The PDK used here is IHP SG13G2 with a modified .lib file: the timing, capacitance and power values were changed, while the .lef, .gds and wire RC files are unchanged. All results below are for the modified .lib, and differ from what the original PDK gives.

<file path="src/rtl/id_ex_pkg.sv">
// Shared ID/EX definitions: default field widths, packed payload layout and helpers.
// Reused by the control unit and the forwarding logic.
package id_ex_pkg;

  localparam int unsigned DATA_W = 32;
  localparam int unsigned ALUC_W = 4;
  localparam int unsigned REGN_W = 5;

  localparam int unsigned PAYLOAD_W = 5 + ALUC_W + REGN_W + 3 * DATA_W;

  // Bit offsets (LSB) of each field inside the packed payload, default widths
  localparam int unsigned IMME_LSB   = 0;
  localparam int unsigned QB_LSB     = IMME_LSB + DATA_W;
  localparam int unsigned QA_LSB     = QB_LSB + DATA_W;
  localparam int unsigned WN_LSB     = QA_LSB + DATA_W;
  localparam int unsigned ALUIMM_BIT = WN_LSB + REGN_W;
  localparam int unsigned SHIFT_BIT  = ALUIMM_BIT + 1;
  localparam int unsigned ALUC_LSB   = SHIFT_BIT + 1;
  localparam int unsigned WMEM_BIT   = ALUC_LSB + ALUC_W;
  localparam int unsigned M2REG_BIT  = WMEM_BIT + 1;
  localparam int unsigned WREG_BIT   = M2REG_BIT + 1;

  typedef struct packed {
    logic              wreg;
    logic              m2reg;
    logic              wmem;
    logic [ALUC_W-1:0] aluc;
    logic              shift;
    logic              aluimm;
    logic [REGN_W-1:0] wn;
    logic [DATA_W-1:0] qa;
    logic [DATA_W-1:0] qb;
    logic [DATA_W-1:0] imme_or_sa;
  } id_ex_payload_t;

  function automatic int unsigned payload_w(input int unsigned dw,
                                            input int unsigned aw,
                                            input int unsigned rw);
    return 5 + aw + rw + 3 * dw;
  endfunction

endpackage

</file>
<file path="src/rtl/pipe_skid_slot.sv">
// One payload register with a valid bit; sync clear beats load, data holds on clear.
module pipe_skid_slot #(
  parameter int unsigned W = 8
) (
  input  logic         clk,
  input  logic         clr,
  input  logic         load,
  input  logic         clear,
  input  logic [W-1:0] d,
  output logic         valid,
  output logic [W-1:0] q
);

  logic         valid_q, valid_d;
  logic [W-1:0] data_q, data_d;

  always_comb begin
    valid_d = valid_q;
    data_d  = data_q;
    if (clear) begin
      valid_d = 1'b0;
    end else if (load) begin
      valid_d = 1'b1;
      data_d  = d;
    end
  end

  always_ff @(posedge clk or posedge clr) begin
    if (clr) begin
      valid_q <= 1'b0;
      data_q  <= '0;
    end else begin
      valid_q <= valid_d;
      data_q  <= data_d;
    end
  end

  assign valid = valid_q;
  assign q     = data_q;

endmodule

</file>
<file path="src/rtl/id_ex_pipe_stage.sv">
// ID/EX pipeline register with valid/ready handshake, flush, optional skid slot,
// bubble gating of side-effect controls and a saturating bubble counter.
module id_ex_pipe_stage
  import id_ex_pkg::*;
#(
  parameter int unsigned DATA_W = id_ex_pkg::DATA_W,
  parameter int unsigned REGN_W = id_ex_pkg::REGN_W,
  parameter int unsigned ALUC_W = id_ex_pkg::ALUC_W,
  parameter int unsigned SKID   = 1,
  parameter int unsigned CNT_W  = 16
) (
  input  logic              clk,
  input  logic              clr,
  input  logic              flush,
  input  logic              in_valid,
  output logic              in_ready,
  input  logic              wreg,
  input  logic              m2reg,
  input  logic              wmem,
  input  logic              shift,
  input  logic              aluimm,
  input  logic [ALUC_W-1:0] aluc,
  input  logic [REGN_W-1:0] wn,
  input  logic [DATA_W-1:0] qa,
  input  logic [DATA_W-1:0] qb,
  input  logic [DATA_W-1:0] immeOrSa,
  input  logic              out_ready,
  output logic              EXvalid,
  output logic              EXwreg,
  output logic              EXm2reg,
  output logic              EXwmem,
  output logic              EXshift,
  output logic              EXaluimm,
  output logic [ALUC_W-1:0] EXaluc,
  output logic [REGN_W-1:0] EXwn,
  output logic [DATA_W-1:0] EXqa,
  output logic [DATA_W-1:0] EXqb,
  output logic [DATA_W-1:0] EXimmeOrSa,
  output logic [CNT_W-1:0]  bubble_cnt
);

  localparam int unsigned PW = payload_w(DATA_W, ALUC_W, REGN_W);

  logic [PW-1:0]    in_payload, main_d_in, main_data, skid_data;
  logic             main_valid, skid_valid;
  logic             main_load, main_clear, skid_load, skid_clear;
  logic             accept, consume;
  logic             ex_wreg_raw, ex_m2reg_raw, ex_wmem_raw;
  logic [CNT_W-1:0] cnt_q, cnt_d;

  assign in_payload = {wreg, m2reg, wmem, aluc, shift, aluimm, wn, qa, qb, immeOrSa};

  // Handshake and slot steering; flush overrides every other action
  always_comb begin
    main_load  = 1'b0;
    main_clear = 1'b0;
    skid_load  = 1'b0;
    skid_clear = 1'b0;
    main_d_in  = in_payload;
    if (SKID != 0) begin
      in_ready = ~flush & ~skid_valid;
    end else begin
      in_ready = ~flush & (~main_valid | out_ready);
    end
    accept  = in_valid & in_ready;
    consume = main_valid & out_ready;
    if (flush) begin
      main_clear = 1'b1;
      skid_clear = 1'b1;
    end else if (skid_valid && consume) begin
      main_load  = 1'b1;
      main_d_in  = skid_data;
      skid_clear = 1'b1;
    end else if (accept && (!main_valid || consume)) begin
      main_load = 1'b1;
    end else if (accept) begin
      skid_load = 1'b1;
    end else if (consume) begin
      main_clear = 1'b1;
    end
  end

  pipe_skid_slot #(.W(PW)) u_main (
    .clk   (clk),
    .clr   (clr),
    .load  (main_load),
    .clear (main_clear),
    .d     (main_d_in),
    .valid (main_valid),
    .q     (main_data)
  );

  generate
    if (SKID != 0) begin : g_skid
      pipe_skid_slot #(.W(PW)) u_skid (
        .clk   (clk),
        .clr   (clr),
        .load  (skid_load),
        .clear (skid_clear),
        .d     (in_payload),
        .valid (skid_valid),
        .q     (skid_data)
      );
    end else begin : g_no_skid
      logic unused_skid_ctl;
      assign skid_valid      = 1'b0;
      assign skid_data       = '0;
      assign unused_skid_ctl = ^{skid_load, skid_clear};
    end
  endgenerate

  assign {ex_wreg_raw, ex_m2reg_raw, ex_wmem_raw, EXaluc, EXshift, EXaluimm,
          EXwn, EXqa, EXqb, EXimmeOrSa} = main_data;

  // A bubble must never write the register file or memory
  assign EXvalid  = main_valid;
  assign EXwreg   = ex_wreg_raw  & main_valid;
  assign EXm2reg  = ex_m2reg_raw & main_valid;
  assign EXwmem   = ex_wmem_raw  & main_valid;

  always_comb begin
    cnt_d = cnt_q;
    if (out_ready && !main_valid && (cnt_q != '1)) begin
      cnt_d = cnt_q + CNT_W'(1);
    end
  end

  always_ff @(posedge clk or posedge clr) begin
    if (clr) begin
      cnt_q <= '0;
    end else begin
      cnt_q <= cnt_d;
    end
  end

  assign bubble_cnt = cnt_q;

endmodule

</file>
<file path="config.mk">
export PLATFORM = ihp-sg13g2
export DESIGN_NAME = id_ex_pipe_stage
export DESIGN_NICKNAME = d
export VERILOG_FILES = /design/src/rtl/id_ex_pkg.sv /design/src/rtl/pipe_skid_slot.sv /design/src/rtl/id_ex_pipe_stage.sv
export SDC_FILE = /design/constraint.sdc
export NUM_CORES = 1
export LEC_CHECK = 0
export ABC_AREA = 1
export BUFFER_PORTS_ARGS = -buffer_cell sg13g2_buf_4
export CAP_MARGIN = 20
export CORE_MARGIN = 24
export CORE_UTILIZATION = 30
export DETAILED_ROUTE_END_ITERATION = 16
export GPL_ROUTABILITY_DRIVEN = 0
export LIB_FILES = /design/modified/sg13g2_stdcell_typ_1p20V_25C.lib
export PLACE_DENSITY = 0.58
export SLEW_MARGIN = 25
export SYNTH_ARGS = -nofsm -noshare
export SYNTH_HDL_FRONTEND = slang
export SYNTH_SLANG_ARGS = --single-unit
</file>
<file path="constraint.sdc">
create_clock -name clk -period 10.5 [get_ports clk]
set_clock_uncertainty 0.2 [all_clocks]
set_input_delay 2.625 -clock clk [delete_from_list [all_inputs] [get_ports clk]]
set_output_delay 2.625 -clock clk [all_outputs]
set_load 0.005 [all_outputs]
</file>
<file path="ihp-sg13g2_excerpts/config.mk">
# Some lines of ihp-sg13g2/config.mk
# A value set with ?= is a default, which the design's own settings replace.
export DONT_USE_CELLS += \
sg13g2_lgcp_1 \
sg13g2_sighold \
sg13g2_slgcp_1 \
sg13g2_dfrbp_2
export CORE_MARGIN ?= 17.5
export PLACE_DENSITY ?= 0.65
export MIN_ROUTING_LAYER    ?= Metal2
export MAX_ROUTING_LAYER    ?= Metal5
</file>
<file path="ihp-sg13g2_excerpts/tech.lef">
# Some lines of ihp-sg13g2/lef/sg13g2_tech.lef
LAYER Metal2
  TYPE ROUTING ;
  DIRECTION VERTICAL ;
  PITCH 0.48 ;
  WIDTH 0.20 ;
END Metal2
LAYER Metal3
  TYPE ROUTING ;
  DIRECTION HORIZONTAL ;
  PITCH 0.42 ;
  WIDTH 0.20 ;
END Metal3
LAYER Metal4
  TYPE ROUTING ;
  DIRECTION VERTICAL ;
  PITCH 0.48 ;
  WIDTH 0.20 ;
END Metal4
LAYER Metal5
  TYPE ROUTING ;
  DIRECTION HORIZONTAL ;
  PITCH 0.42 ;
  WIDTH 0.20 ;
END Metal5
# Some lines of ihp-sg13g2/lef/sg13g2_stdcell.lef
SITE CoreSite
  CLASS CORE ;
  SIZE 0.48 BY 3.78 ;
END CoreSite
</file>
<file path="ihp-sg13g2_excerpts/setRC.tcl">
# Some lines of ihp-sg13g2/setRC.tcl
# kohm/um and pF/um, for estimates until the routed wires are extracted.
set_layer_rc -layer Metal2 -resistance 2.53519E-03 -capacitance 1.69121E-04
set_layer_rc -layer Metal3 -resistance 1.54329E-03 -capacitance 1.82832E-04
set_layer_rc -layer Metal4 -resistance 6.31424E-04 -capacitance 1.66454E-04
set_layer_rc -layer Metal5 -resistance 6.84051E-04 -capacitance 8.57431E-05
set_wire_rc -signal -resistance 2.07259E-03 -capacitance 1.73072E-04
set_wire_rc -clock -resistance 2.48603E-03 -capacitance 1.44812E-04
</file>
<file path="ihp-sg13g2_excerpts/modified/cells.lib">
/* modified .lib (not the original values) */
/* An excerpt, not the whole library; the values are the modified ones that the flow read. Cells:
   for some kinds of gate, the type with the most total area after synthesis (run 1). It also covers
   part of the worst setup path after layout (run 1). Delay tables are given for some arcs of that
   path, cut to the rows and columns near its slews and loads. Further tables are examples, with
   their first few index points only. Everything else is left out. */
/* /design/modified/sg13g2_stdcell_typ_1p20V_25C.lib (modified) */
library (sg13g2_stdcell_typ_1p20V_25C) {
  delay_model : table_lookup;
  capacitive_load_unit (1,pf);
  leakage_power_unit : "1pW";
  time_unit : "1ns";
  voltage_unit : "1V";
  input_threshold_pct_fall : 50;
  input_threshold_pct_rise : 50;
  nom_voltage : 1.2;
  output_threshold_pct_fall : 50;
  output_threshold_pct_rise : 50;
  slew_lower_threshold_pct_fall : 20;
  slew_lower_threshold_pct_rise : 20;
  slew_upper_threshold_pct_fall : 80;
  slew_upper_threshold_pct_rise : 80;
  power_lut_template (POWER_7x7ds1) {
    variable_1 : input_transition_time;
    variable_2 : total_output_net_capacitance;
  }
  lu_table_template (TIMING_DELAY_7x7ds1) {
    variable_1 : input_net_transition;
    variable_2 : total_output_net_capacitance;
  }
  power_lut_template (passive_POWER_7x1ds1) {
    variable_1 : input_transition_time;
  }
  cell (sg13g2_and2_1) {
    area : 9.072;
    cell_leakage_power : 229.809;
    pin (X) {
      direction : "output";
      function : "(A*B)";
      timing () {
        related_pin : "A";
        timing_sense : positive_unate;
        timing_type : combinational;
        cell_rise (TIMING_DELAY_7x7ds1) {
          index_1 ("0.0186, 0.0966");
          index_2 ("0.001, 0.0234, 0.039");
          values ( \
            "0.0948054, 0.193167, 0.255663", \
            "0.140837, 0.24059, 0.302977" \
          );
        }
      }
    }
    pin (A) {
      direction : "input";
      capacitance : 0.00226288;
    }
    pin (B) {
      direction : "input";
      capacitance : 0.00225715;
    }
  }
  cell (sg13g2_buf_1) {
    area : 7.2576;
    cell_leakage_power : 168.785;
    pin (X) {
      direction : "output";
      function : "A";
    }
    pin (A) {
      direction : "input";
      capacitance : 0.00230866;
    }
  }
  cell (sg13g2_buf_4) {
    area : 14.5152;
    pin (X) {
      direction : "output";
      function : "A";
      timing () {
        related_pin : "A";
        timing_sense : positive_unate;
        timing_type : combinational;
        cell_rise (TIMING_DELAY_7x7ds1) {
          index_1 ("0.0966, 0.174");
          index_2 ("0.001, 0.0936");
          values ( \
            "0.183476, 0.308647", \
            "0.231572, 0.360774" \
          );
        }
        cell_fall (TIMING_DELAY_7x7ds1) {
          index_1 ("0.0186, 0.0966");
          index_2 ("0.001, 0.0936, 0.156");
          values ( \
            "0.101785, 0.206433, 0.264156", \
            "0.162748, 0.26904, 0.327019" \
          );
        }
      }
    }
    pin (A) {
      direction : "input";
      capacitance : 0.00377619;
    }
  }
  cell (sg13g2_dfrbpq_1) {
    area : 48.9888;
    cell_leakage_power : 811.72;
    pin (Q) {
      direction : "output";
      function : "IQ";
      timing () {
        related_pin : "CLK";
        timing_sense : non_unate;
        timing_type : rising_edge;
        cell_rise (TIMING_DELAY_7x7ds1) {
          index_1 ("0.0186, 0.0966, 0.174");
          index_2 ("0.001, 0.0234, 0.039");
          values ( \
            "0.176633, 0.250358, 0.299305", \
            "0.219088, 0.293463, 0.342541", \
            "0.248094, 0.322332, 0.371398" \
          );
        }
      }
    }
    pin (CLK) {
      direction : "input";
      capacitance : 0.0025758;
      internal_power () {
        rise_power (passive_POWER_7x1ds1) {
          index_1 ("0.0186, 0.0966, 0.174");
          values ( \
            "0.0132562, 0.0127926, 0.0128243" \
          );
        }
      }
    }
    pin (D) {
      direction : "input";
      capacitance : 0.00132025;
    }
    pin (RESET_B) {
      direction : "input";
      capacitance : 0.00473059;
    }
    ff (IQ,IQN) {
      clear : "RESET_B'";
      clocked_on : "CLK";
      next_state : "D";
    }
  }
  cell (sg13g2_inv_1) {
    area : 5.4432;
    cell_leakage_power : 77.4939;
    pin (Y) {
      direction : "output";
      function : "!(A)";
      timing () {
        related_pin : "A";
        timing_sense : negative_unate;
        timing_type : combinational;
        cell_rise (TIMING_DELAY_7x7ds1) {
          index_1 ("0.0186, 0.0966, 0.174");
          index_2 ("0.001, 0.0234, 0.039");
          values ( \
            "0.0277623, 0.114611, 0.172985", \
            "0.0537751, 0.171962, 0.232662", \
            "0.0667701, 0.217391, 0.28517" \
          );
        }
      }
      internal_power () {
        related_pin : "A";
        rise_power (POWER_7x7ds1) {
          index_1 ("0.0186, 0.0966");
          index_2 ("0.001, 0.0234, 0.039");
          values ( \
            "0.00170057, 0.00218683, 0.00218015", \
            "0.00170007, 0.00191615, 0.00200201" \
          );
        }
      }
    }
    pin (A) {
      direction : "input";
      capacitance : 0.00249468;
    }
  }
  cell (sg13g2_mux2_1) {
    area : 18.144;
    cell_leakage_power : 601.067;
    pin (X) {
      direction : "output";
      function : "(!S*A0)+(S*A1)";
      timing () {
        related_pin : "A0";
        timing_sense : positive_unate;
        timing_type : combinational;
        cell_rise (TIMING_DELAY_7x7ds1) {
          index_1 ("0.0186, 0.0966, 0.174");
          index_2 ("0.001, 0.0234");
          values ( \
            "0.0762072, 0.144328", \
            "0.110464, 0.178905", \
            "0.133775, 0.203078" \
          );
        }
      }
    }
    pin (A0) {
      direction : "input";
      capacitance : 0.00250249;
    }
    pin (A1) {
      direction : "input";
      capacitance : 0.00259615;
    }
    pin (S) {
      direction : "input";
      capacitance : 0.00454528;
    }
  }
  cell (sg13g2_nand2_1) {
    area : 7.2576;
    cell_leakage_power : 199.052;
    pin (Y) {
      direction : "output";
      function : "!(A*B)";
      timing () {
        related_pin : "A";
        timing_sense : negative_unate;
        timing_type : combinational;
        cell_rise (TIMING_DELAY_7x7ds1) {
          index_1 ("0.0186, 0.0966");
          index_2 ("0.001, 0.0234, 0.039");
          values ( \
            "0.0263529, 0.100758, 0.150911", \
            "0.0506985, 0.150235, 0.202178" \
          );
        }
      }
    }
    pin (A) {
      direction : "input";
      capacitance : 0.00230874;
    }
    pin (B) {
      direction : "input";
      capacitance : 0.0023825;
    }
  }
  cell (sg13g2_nor2_1) {
    area : 7.2576;
    cell_leakage_power : 117.751;
    pin (Y) {
      direction : "output";
      function : "!(A+B)";
      timing () {
        related_pin : "B";
        timing_sense : negative_unate;
        timing_type : combinational;
        cell_rise (TIMING_DELAY_7x7ds1) {
          index_1 ("0.0186, 0.0966");
          index_2 ("0.001, 0.0234, 0.039");
          values ( \
            "0.0457224, 0.21657, 0.33279", \
            "0.0752306, 0.262113, 0.378461" \
          );
        }
      }
    }
    pin (A) {
      direction : "input";
      capacitance : 0.00279743;
    }
    pin (B) {
      direction : "input";
      capacitance : 0.00268554;
    }
  }
  cell (sg13g2_o21ai_1) {
    area : 9.072;
    cell_leakage_power : 268.477;
    pin (Y) {
      direction : "output";
      function : "!((A1+A2)*B1)";
      timing () {
        related_pin : "A1";
        timing_sense : negative_unate;
        timing_type : combinational;
        cell_rise (TIMING_DELAY_7x7ds1) {
          index_1 ("0.0186, 0.0966");
          index_2 ("0.001, 0.0234");
          values ( \
            "0.0761993, 0.254935", \
            "0.108697, 0.291876" \
          );
        }
      }
      internal_power () {
        related_pin : "B1";
        rise_power (POWER_7x7ds1) {
          index_1 ("0.0186, 0.0966, 0.174");
          index_2 ("0.001, 0.0234, 0.039");
          values ( \
            "0.00191602, 0.00249704, 0.00248842", \
            "0.0017425, 0.00223001, 0.0022741", \
            "0.00191025, 0.00206635, 0.00222062" \
          );
        }
      }
    }
    pin (A1) {
      direction : "input";
      capacitance : 0.0028321;
    }
    pin (A2) {
      direction : "input";
      capacitance : 0.0028061;
    }
    pin (B1) {
      direction : "input";
      capacitance : 0.00269609;
    }
  }
  cell (sg13g2_xnor2_1) {
    area : 14.5152;
    cell_leakage_power : 409.011;
    pin (Y) {
      direction : "output";
      function : "!(A^B)";
      timing () {
        related_pin : "A";
        timing_sense : non_unate;
        timing_type : combinational;
        cell_rise (TIMING_DELAY_7x7ds1) {
          index_1 ("0.0186, 0.0966");
          index_2 ("0.001, 0.0234, 0.039");
          values ( \
            "0.0582038, 0.199464, 0.295691", \
            "0.0876734, 0.233884, 0.330501" \
          );
        }
      }
    }
    pin (A) {
      direction : "input";
      capacitance : 0.00449743;
    }
    pin (B) {
      direction : "input";
      capacitance : 0.00407065;
    }
  }
}
</file>
Results with the modified .lib:
# Word-level counts from Yosys, hierarchy flattened
# Cells that the tools add are included.
[op_classes]
n_lt_le_gt_ge = 0
n_shift = 0
muxes = 20
bitwise = 10
reduce_logical = 10
addsub = 1
n_eq_ne = 1
multipliers = 0
div_mod_pow = 0
[op_table]
columns = ["operator", "n"]
rows = [
  ["$mux W110", 2],
  ["$mux W1", 18],
  ["$add A16 B1 Y16 const B", 1],
  ["$ne A16 B16 Y1 const B", 1],
  ["$and A1 B1 Y1", 6],
  ["$logic_and A1 B1 Y1", 4],
  ["$not A1 Y1", 4],
  ["$reduce_and A2 Y1", 2],
  ["$reduce_bool A2 Y1", 2],
  ["$logic_not A1 Y1", 1],
  ["$logic_or A1 B1 Y1", 1],
]
[totals]
wordCells = 47
mem_bits_ro = 0
ram_bits = 0
latchBits = 0
n_memories = 0
input_bits = 115
ff_bits = 238

# Longest topological paths before layout
# Gate-level depths: netlist (run 1).
[logic_depth]
depth_word = 9
ltp_mapped = 11

# Hierarchy
# From an unflattened synthesis (run 1), not the netlist that was laid out.
[unflattened]
cells_unflattened = 1184
hier_area_um2 = 22540.3
[modules_own_cells]
columns = ["module", "cells_each", "n_inst", "area_each_um2"]
rows = [
  ["pipe_skid_slot", 482, 2, 9438.5],
  ["id_ex_pipe_stage", 220, 1, 3663.3],
]

# Worst setup path after synthesis (run 1)
# OpenSTA, ideal clock, no wires.
[synth_timing]
path_type = "in2out"
from = "in flush"
to = "out in_ready"
stages = 1
setup_slack_ps = 4944
arrival_ps = 2731
required_ps = 7675
n_path_buf = 0
cell_sequence = "nor2_1"
[synth_via]
elab_chain_cells = 2
[synth_rtl]
columns = ["element", "line_no", "source"]
rows = [
  ["start, declared", "id_ex_pipe_stage.sv:14", "input logic flush,"],
  ["$not A1 Y1", "id_ex_pipe_stage.sv:61", "in_ready = ~flush & ~skid_valid;"],
  ["$and A1 B1 Y1", "id_ex_pipe_stage.sv:61", ""],
  ["end, declared", "id_ex_pipe_stage.sv:16", "output logic in_ready,"],
]
# Every way passes these cells.

# Worst setup path after layout (run 1)
# Ends and elaborated chain as after synthesis.

# The excerpt's cells in the synthesized netlist (run 1)
[synth_cell_usage]
columns = ["cell_type", "n", "total_area_um2"]
rows = [
  ["dfrbpq_1", 238, 11659.3],
  ["o21ai_1", 449, 4073.3],
  ["inv_1", 244, 1328.1],
  ["buf_1", 170, 1233.8],
  ["nand2_1", 135, 979.8],
  ["xnor2_1", 9, 130.6],
  ["nor2_1", 9, 65.3],
  ["mux2_1", 3, 54.4],
  ["buf_4", 2, 29.0],
  ["and2_1", 1, 9.1],
  ["other types (14)", 33, 377.4],
  ["total", 1293, 19940.3],
]

# Worst setup path after layout (run 1), arc by arc
# Extracted parasitics: loads include the wires, and delays are computed at the effective capacitance, not at the whole load.
[layout_launch]
path_type = "in2out"
port_arrival_ns = 2.6250
[layout_arcs]
columns = ["cell_type", "arc", "edges", "wire_delay_in_ns", "input_slew_ns", "fanout", "load_cap_pF", "arc_delay_ns", "t_out_ns"]
rows = [
  ["buf_4", "A -> X", "fall -> fall", 0.0001, 0.0002, 2, 0.0083, 0.0956, 2.7207],
  ["nor2_1", "B -> Y", "fall -> rise", 0.0001, 0.0340, 3, 0.0124, 0.1399, 2.8608],
  ["buf_4", "A -> X", "rise -> rise", 0.0001, 0.1521, 1, 0.0105, 0.2310, 3.0919],
]
[layout_capture]
arrival_ns = 3.0921
required_ns = 7.6750
setup_slack_ns = 4.5829

Results with the modified .lib:
==> impl_metrics.json, run 1 <==
{
  "cts-resized-gates": 0,
  "synth.yosys.seq_area_share_pct": 58.47,
  "hold_depth": 2,
  "drc": 0,
  "ios": 243,
  "post_synth_instance_area_um2": 19940,
  "avgSynthCellArea_um2": 15.42,
  "diode_count": 0,
  "fin_setup_tns_ps": 0,
  "chipHeight_um": 305.8,
  "critical_path.reg2reg.startpoint": "u_main.valid$_DFFE_PP0P_",
  "peakVddDrop_uv": 1203,
  "timing.critical_path.to_type": "output pin",
  "initial_utilization_pct": 30.55,
  "worst_slew_margin_rel_pct": 84.92,
  "synth_fp_nets": 1408,
  "power.switching_uw": 465.8,
  "worst-path-max-fanout": 3,
  "cts_tree": "done",
  "regToRegSetupSlack_ps": 7220,
  "sw_frac_of_total_pct": 16.02,
  "taps": 0,
  "source_of_the_worst_hold_timing_path": "g_skid.u_skid.q[50]$_DFFE_PP0P_",
  "vias": 8725,
  "antenna_left": 0,
  "grt_setup_unrepaired": "no",
  "fmax_mhz": 169.0,
  "reg2reg_to": "u_main.q[79]$_DFFE_PP0P_",
  "synth_cells": 1293,
  "vias_per_cell": 5.647,
  "clockPowerShare_pct": 26.0,
  "ys.warnings.count": 1,
  "hold_violations": 0,
  "hold_class": "flip-flop to flip-flop",
  "fanout_violations": 0,
  "insertion_delay_ps": 530,
  "final-max-slew-violation-count": 0,
  "path_class": "input pin to output pin",
  "post_route_cells_drive_above_1_share_pct": 18.71,
  "clock_tree.buffer_depth": 3,
  "r2r.worst_path.cells": 13,
  "run_status": "complete, no violations",
  "die-area_um2": 93520,
  "cellInternalPower_uw": 2436,
  "grt_usage_pct": 6.020,
  "whs_endpoint": "g_skid.u_skid.q[50]$_DFFE_PP0P_",
  "cts_htree_levels": 3,
  "power_frac_seq_pct": 63.7,
  "post_cts.repair.setup_buffers": 0,
  "tightestPinTransition_ps": 378.2,
  "timing.final.setup_violations": 0,
  "synth.lib_cells_used.distinct": 24,
  "detailed_place_hpwl_um": 35420,
  "first_pass_iters": 4,
  "clock-root-buffer": "sg13g2_buf_8",
  "wp_data_arrival_ps": 3090,
  "gr-total-overflow": 0,
  "final_nets": 1659,
  "grt_pass1_wl_um": 65680,
  "pin_count_of_the_biggest_net_entering_global_routing": 9,
  "comb_power_share_pct": 10.4,
  "syn2layout_area_growth_pct": 24.52,
  "p_leak_uw": 5.455,
  "port_buffers": 242,
  "worst_hold_slack_ps": 129.6,
  "horizontal_extent_of_the_die_um": 305.8,
  "wl_um": 43510,
  "first_global_vias": 9418,
  "cts_inserted_buffers": 39,
  "critPathRequiredTime_ps": 7680,
  "row_count": 67,
  "cts_hold_fix_bufs": 0,
  "antenna_found_initial": 0,
  "timing.critical_path.from_type": "input pin",
  "number_of_maximum_capacitance_constraint_violations": 0,
  "power-per-cell-area_nw_per_um2": 117.1,
  "wire_per_inst_um": 28.16,
  "post-route-min-period_ps": 5917,
  "final.period_utilization_pct": 56.35,
  "cts_num_sinks": 238,
  "synth_seq_cells": 238,
  "first_iter_violations": 303,
  "core_area_um2": 65280,
  "clk_pin_slew_worst_paths_ps": 40
}
==> cell families after synthesis <==
kind of cell	Yosys count	share of synthesized area (%)
compound gates	449	20.43
buf+inv	426	13.59
flops	238	58.47
simple gates	166	6.433
xor+xnor	11	0.8007
mux	3	0.2730
==> power groups by stage <==
stage,Sequential [uW],Combinational (uW),Clock [uW]
after floorplan,1870,164,0
after global placement,1870,304,0
after detailed placement,1870,309,0
after CTS,1850,311,762
after global routing,1870,343,797
final,1850,302,755
==> per-layer routing <==
metal	up-vias	track usage [%]	share of wire, %	wire (um)
Metal2	3981	13.81	52	22530
Metal4	4	0	0.43	187
Metal3	39	10.56	48	20780
Metal1	4701	-	-	-
Metal5	-	0	0.023	10
==> sequential cells by signal (all words and copies together) (netlist names) <==
name,count
g_skid.u_skid.q,110
u_main.q,110
bubble_cnt,16
g_skid.u_skid.valid,1
u_main.valid,1
==> per-stage QoR <==
| stage | setup WS (ps) | util [%] | instance area (um^2) | cells | power, uW |
|---|---|---|---|---|---|
| after global routing | 4540 | 38.04 | 24830 | 1545 | 3007 |
| final | 4583 | 38.04 | 24830 | 1545 | 2907 |
| after detailed placement | 4585 | 35.48 | 23160 | 1503 | 2179 |
| after CTS | 4580 | 38.04 | 24830 | 1545 | 2925 |
| after global placement | 4600 | 35.48 | 23160 | 1503 | 2172 |
| after floorplan | 2290 | - | 19940 | 1293 | 2033 |
==> cell usage after synthesis, drive strengths merged <==
cell | number | area [um^2]
o21ai | 449 | 4073
nand2 | 136 | 990.7
xnor2 | 9 | 130.6
nand3 | 2 | 18.14
nor2b | 4 | 39.92
buf | 182 | 1383
and2 | 1 | 9.072
xor2 | 2 | 29.03
nand2b | 1 | 9.072
dfrbpq | 238 | 11660
nor2 | 11 | 87.09
nor3 | 2 | 25.40
inv | 244 | 1328
mux2 | 3 | 54.43
nand3b | 3 | 38.10
nor4 | 1 | 10.89
nand4 | 5 | 54.43
==> how the worst max path moves through the flow <==
stage | start | to | slack, ps | depth (start not counted)
floorplan | clr | bubble_cnt[0]$_DFFE_PP0P_ | 2290 | 1
global placement | flush | in_ready | 4600 | 3
detailed placement | flush | in_ready | 4580 | 3
CTS | flush | in_ready | 4580 | 3
global route | flush | in_ready | 4540 | 3
finish | flush | in_ready | 4580 | 3
==> placed cells by master (no fill, tap or decap) <==
| master | instances |
|---|---|
| sg13g2_inv_2 | 1 |
| sg13g2_nor2b_1 | 3 |
| sg13g2_buf_16 | 32 |
| sg13g2_nand3_1 | 2 |
| sg13g2_buf_4 | 242 |
| sg13g2_xor2_1 | 2 |
| sg13g2_and2_1 | 1 |
| sg13g2_nor3_1 | 1 |
| sg13g2_nand4_1 | 5 |
| sg13g2_nor2_2 | 2 |
| sg13g2_nand2b_1 | 1 |
| sg13g2_dfrbpq_1 | 238 |
| sg13g2_xnor2_1 | 9 |
| sg13g2_nor2_1 | 9 |
| sg13g2_buf_8 | 9 |
| sg13g2_nand2_2 | 1 |
| sg13g2_nor2b_2 | 1 |
| sg13g2_mux2_1 | 3 |
| sg13g2_nor4_1 | 1 |
| sg13g2_o21ai_1 | 449 |
| sg13g2_nor3_2 | 1 |
| sg13g2_buf_1 | 150 |
| sg13g2_inv_1 | 244 |
| sg13g2_nand2_1 | 135 |
| sg13g2_nand3b_1 | 3 |
==> critical path: stages <==
cell and delay, ps:
sg13g2_buf_4 100, sg13g2_nor2_1 140, sg13g2_buf_4 230
==> area by class of cell <==
class	instances	area [um^2]
inverters	244	1328
flip-flops and latches	238	11660
clock inverters	1	7.258
multi-input cells	629	5570
clock buffers	41	1664
fillers	4087	40450
repair buffers	392	4601
No activity file was read; power rests on OpenSTA's default activity.
==> inputs of run 2 (changes only) <==
Settings changed: ABC_AREA 1 to 0.
Clock period 10.5 ns to 5.45 ns, I/O delays scaled along.
Results with the modified .lib:
==> run 2 against run 1 <==
Cell area fell by 1.7%. Flip-flop and latch count did not move. Wire length fell by 8.9%. Non-clock buffer count fell by 45. Synthesized cell count fell by 39%. Clock power rose by 91%. Power rose by 98%. Highest routed layer is now Metal4.
==> impl_metrics.json, run 2 <==
{
  "row_count": 67,
  "ys.warnings.count": 1,
  "hold_class": "flip-flop to flip-flop",
  "number_of_maximum_capacitance_constraint_violations": 0,
  "sw_frac_of_total_pct": 15.01,
  "yosysMostFrequentCell": "sg13g2_mux2_1",
  "synth_largest_area_cell": "sg13g2_dfrbpq_1",
  "first_global_vias": 7283,
  "vias_per_cell": 6.140,
  "run_status": "complete, no violations",
  "ios": 243,
  "cellInternalPower_uw": 4891,
  "post-route-worst-setup-slack_ps": 2056,
  "critPathRequiredTime_ps": 3890,
  "final.period_utilization_pct": 62.27,
  "final-max-slew-violation-count": 0,
  "wl_um": 39630,
  "port_buffers": 242,
  "clockPowerShare_pct": 25.0,
  "hold_violations": 0,
  "cts_num_sinks": 238,
  "grt_setup_unrepaired": "no",
  "first_pass_iters": 4,
  "cts_htree_levels": 3,
  "pin_count_of_the_biggest_net_entering_global_routing": 9,
  "power.switching_uw": 864.6,
  "synth_fp_nets": 906,
  "post_synth_instance_area_um2": 19920,
  "synth.area.top_cells": "sg13g2_dfrbpq_1 (59%), sg13g2_mux2_1 (31%), sg13g2_buf_1 (3.9%), sg13g2_buf_8 (3.0%), sg13g2_buf_2 (0.64%)",
  "antenna_left": 0,
  "grt_usage_pct": 5.526,
  "clock_tree.buffer_depth": 3,
  "top_library_cells_by_usage_in_the_layout_fill_and_taps_aside": "sg13g2_mux2_1 (335), sg13g2_buf_4 (244), sg13g2_dfrbpq_1 (238)",
  "final_nets": 1147,
  "netlist.area_leader.share_pct": 58.52,
  "grt_pass1_wl_um": 58440,
  "insertion_delay_ps": 540,
  "fmax_mhz": 294.7,
  "placement.setup.worst_slack_ps": 1534,
  "post_route_cells_drive_above_1_share_pct": 28.94,
  "final_common_cell": "sg13g2_mux2_1",
  "fin_setup_tns_ps": 0,
  "vias": 6343,
  "timing.critical_path.to_type": "output pin",
  "timing.final.setup_violations": 0,
  "antenna_found_initial": 0,
  "clk_pin_slew_worst_paths_ps": 40,
  "horizontal_extent_of_the_die_um": 305.7,
  "synth_seq_cells": 238,
  "regToRegSetupSlack_ps": 2780,
  "chipHeight_um": 305.7,
  "post_cts.repair.setup_buffers": 0,
  "wp_data_arrival_ps": 1830,
  "initial_utilization_pct": 30.58,
  "clock-root-buffer": "sg13g2_buf_8",
  "die-area_um2": 93460,
  "ys.flop_type": "sg13g2_dfrbpq_1",
  "taps": 0,
  "comb_power_share_pct": 12.0,
  "cts_hold_fix_bufs": 0,
  "cts-resized-gates": 0,
  "avgSynthCellArea_um2": 25.19,
  "worst-path-max-fanout": 5,
  "syn2layout_area_growth_pct": 22.48,
  "synth_common_cells": "sg13g2_mux2_1 (335), sg13g2_dfrbpq_1 (238), sg13g2_buf_1 (107)",
  "tightestPinTransition_ps": 807.5,
  "first_iter_violations": 201,
  "peakVddDrop_uv": 2190,
  "cts_tree": "done",
  "path_class": "input pin to output pin",
  "fanout_violations": 0,
  "synth_cells": 791,
  "detailed_place_hpwl_um": 31760,
  "synth.lib_cells_used.distinct": 24,
  "gr-total-overflow": 0,
  "wire_per_inst_um": 38.37,
  "post-route-min-period_ps": 3394,
  "drc": 0,
  "synth.yosys.seq_area_share_pct": 58.52,
  "p_leak_uw": 5.608,
  "core_area_um2": 65160,
  "power-per-cell-area_nw_per_um2": 236.1,
  "worst_slew_margin_rel_pct": 67.79,
  "cts_inserted_buffers": 39,
  "timing.critical_path.from_type": "input pin",
  "power_frac_seq_pct": 63.0,
  "diode_count": 0
}
[run 2: cell types whose count changed in the layout (fill, tap and decap cells not counted), sizes merged, moves of 9 or more]
cell   delta
o21ai   -445
mux2    +332
buf      -45
nand2   -126
a21oi     +9
inv     -235
[run 2: metrics by stage]
stage                     cells  hold slack, ps  utilization, %  instance area (um^2)  total power, uW
final                      1033           127.6           37.45                 24400             5761
after global routing       1033           142.3           37.45                 24400             5969
after CTS                  1033           124.1           37.45                 24400             5812
after detailed placement    991           125.6           34.89                 22730             4374
after global placement      991           122.2           34.89                 22730             4368
after floorplan             791           106.3               -                 19930             4050
[run 2: worst max-delay path, stage by stage]
cell           delay [ps]
sg13g2_buf_4          110
sg13g2_nor2_1         130
sg13g2_buf_4          220
[run 2: power groups by stage]
| stage | registers, uW | logic, uW | clock network [uW] |
|---|---|---|---|
| 5_1_grt | 3660 | 762 | 1540 |
| 3_3_place_gp | 3670 | 702 | 0 |
| 3_5_place_dp | 3660 | 710 | 0 |
| 4_1_cts | 3630 | 712 | 1470 |
| 2_1_floorplan | 3620 | 434 | 0 |
| 6_report | 3630 | 692 | 1440 |
[run 2: cell families after synthesis]
group / synth area share [%]
mux: 30.51
flops: 58.52
compound gates: 0.6921
buf+inv: 7.813
simple gates: 2.104
xor+xnor: 0.3643
[run 2: per-layer routing]
| layer | global-route usage [%] | vias up | routed length, um |
|---|---|---|---|
| Metal1 | - | 3349 | - |
| Metal2 | 12.53 | 2967 | 20280 |
| Metal3 | 9.803 | 27 | 19290 |
| Metal4 | 0 | 0 | 66 |
| Metal5 | 0 | - | 0 |
[run 2: final timing paths]
kind,start,endpoint,cells after the start
max in group asynchronous,clr,u_main.q[96]$_DFFE_PP0P_,5
setup / recovery,flush,in_ready,3
setup reg to reg,u_main.valid$_DFFE_PP0P_,u_main.q[10]$_DFFE_PP0P_,8
hold reg to reg,bubble_cnt[10]$_DFFE_PP0P_,bubble_cnt[10]$_DFFE_PP0P_,1
min in group asynchronous,clr,u_main.q[21]$_DFFE_PP0P_,2
hold / removal,bubble_cnt[10]$_DFFE_PP0P_,bubble_cnt[10]$_DFFE_PP0P_,1
[run 2: layout make-up]
| class | count | area (um^2) |
|---|---|---|
| clock buffer | 41 | 1664 |
| clock inverter | 1 | 7.258 |
| fill | 3892 | 40760 |
| inverter | 9 | 50.80 |
| multi-input combinational | 397 | 6708 |
| sequential | 238 | 11660 |
| timing repair buffer | 347 | 4315 |
==> inputs of run 3 (changes only) <==
Settings changed: PLACE_DENSITY 0.58 to 0.6.
Clock period 5.45 ns to 3.09 ns, I/O delays scaled along.
Results with the modified .lib:
==> run 3 against run 2 <==
Clock-buffer cell count did not move. Register-to-register slack got worse by 1800 ps. Combinational power rose by 78%. First-iteration DRC count fell by 24%. Critical path depth did not move. Non-clock buffer count rose by 8. Worst setup slack got worse by 1400 ps. Hold slack got worse by 1.2 ps. Core utilization rose by 0.45 points. Critical path type is now flip-flop to output pin. Highest routed layer unchanged.
==> impl_metrics.json, run 3 (synthesis gave the netlist of run 2 again) <==
{
  "run_status": "complete, no violations",
  "dp.cells": 999,
  "worst-path-max-fanout": 6,
  "initial_utilization_pct": 30.58,
  "post-route-min-period_ps": 2458,
  "post_cts.repair.setup_buffers": 0,
  "cts_hold_fix_bufs": 0,
  "tightestPinTransition_ps": 410.2,
  "post-layout-total-power_uw": 10170,
  "hold_depth": 1,
  "p_leak_uw": 5.574,
  "ios": 243,
  "wire_per_inst_um": 37.70,
  "core_area_um2": 65160,
  "timing.final.setup_violations": 0,
  "post_route_cells_drive_above_1_share_pct": 31.22,
  "comb_power_share_pct": 12.1,
  "fin_setup_tns_ps": 0,
  "power-per-cell-area_nw_per_um2": 411.8,
  "wp_data_arrival_ps": 1490,
  "clockPowerShare_pct": 25.0,
  "pin_count_of_the_biggest_net_entering_global_routing": 9,
  "fmax_mhz": 406.9,
  "cts_num_sinks": 238,
  "final-max-slew-violation-count": 0,
  "grt_usage_pct": 5.437,
  "taps": 0,
  "row_count": 67,
  "drc": 0,
  "timing.critical_path.from_type": "flip-flop",
  "worst_hold_slack_ps": 126.4,
  "peakVddDrop_uv": 3579,
  "timing.critical_path.from": "u_main.valid$_DFFE_PP0P_",
  "detailed_place_hpwl_um": 31190,
  "antenna_found_initial": 0,
  "final.period_utilization_pct": 79.53,
  "hold_class": "flip-flop to flip-flop",
  "fanout_violations": 0,
  "critical_path.reg2reg.startpoint": "u_main.valid$_DFFE_PP0P_",
  "diode_count": 0,
  "first_iter_violations": 152,
  "vias_per_cell": 5.965,
  "source_of_the_worst_hold_timing_path": "g_skid.u_skid.q[81]$_DFFE_PP0P_",
  "cts_inserted_buffers": 39,
  "port_buffers": 242,
  "insertion_delay_ps": 540,
  "path_class": "flip-flop to output pin",
  "cts_htree_levels": 3,
  "power_frac_seq_pct": 62.9,
  "cellInternalPower_uw": 8636,
  "r2r.worst_path.cells": 5,
  "grt_pass1_wl_um": 57440,
  "grt_setup_unrepaired": "no",
  "sw_frac_of_total_pct": 15.05,
  "final_common_cell": "sg13g2_mux2_1",
  "first_pass_iters": 4,
  "cts-resized-gates": 0,
  "first_global_vias": 7243,
  "clock_tree.buffer_depth": 3,
  "hold_violations": 0,
  "clk_pin_slew_worst_paths_ps": 50,
  "power.switching_uw": 1530,
  "post_layout_util_pct": 37.90,
  "timing.critical_path.to_type": "output pin",
  "syn2layout_area_growth_pct": 23.96,
  "vias": 6210,
  "critPathRequiredTime_ps": 2120,
  "wl_um": 39240,
  "die-area_um2": 93460,
  "cts_tree": "done",
  "number_of_maximum_capacitance_constraint_violations": 0,
  "horizontal_extent_of_the_die_um": 305.7,
  "antenna_left": 0,
  "post_layout_nonfiller_instances": 1041,
  "gr-total-overflow": 0,
  "clock-root-buffer": "sg13g2_buf_8",
  "top_library_cells_by_usage_in_the_layout_fill_and_taps_aside": "sg13g2_mux2_1 (335), sg13g2_buf_4 (250), sg13g2_dfrbpq_1 (238)",
  "worst_slew_margin_rel_pct": 83.64,
  "chipHeight_um": 305.7,
  "final_nets": 1155
}
[run 3: area by class of cell]
class	count	area, um^2
repair buffers	355	4605
multi-input cells	397	6708
fillers	3860	40460
clock buffers	41	1664
clock inverters	1	7.258
flip-flops and latches	238	11660
inverters	9	54.43
[run 3: metrics by stage]
step | setup slack, ps | cell area, um^2
finish | 632.4 | 24700
global route | 471.7 | 24700
CTS | 545.4 | 24700
detailed placement | 339.8 | 23030
global placement | 396.1 | 23020
floorplan | 544.1 | 19930
[run 3: worst paths after layout]
path | end | slack (ps)
max in group asynchronous | g_skid.u_skid.q[3]$_DFFE_PP0P_ | 1210
min in group asynchronous | u_main.q[10]$_DFFE_PP0P_ | 570
hold reg to reg | u_main.q[81]$_DFFE_PP0P_ | 130
setup reg to reg | g_skid.u_skid.q[57]$_DFFE_PP0P_ | 1010
hold / removal | u_main.q[81]$_DFFE_PP0P_ | 130
setup / recovery | EXm2reg | 630
[run 3: per-layer routing]
metal   global-route usage, %  wire (um)
Metal5                      0          0
Metal3                  9.648      18990
Metal2                  12.33      20230
Metal4                      0         31
[run 3: power by group through the flow]
stage / Combinational [uW] / Clock (uW) / Sequential (uW)
floorplan: 766 / 0 / 6350
global placement: 1240 / 0 / 6460
detailed placement: 1260 / 0 / 6470
CTS: 1260 / 2580 / 6410
global route: 1350 / 2710 / 6470
finish: 1230 / 2550 / 6400
[run 3: critical path: stages, from the launching register on]
cell and delay [ps]:
sg13g2_dfrbpq_1 280, sg13g2_buf_1 290, sg13g2_and2_1 210, sg13g2_buf_4 160
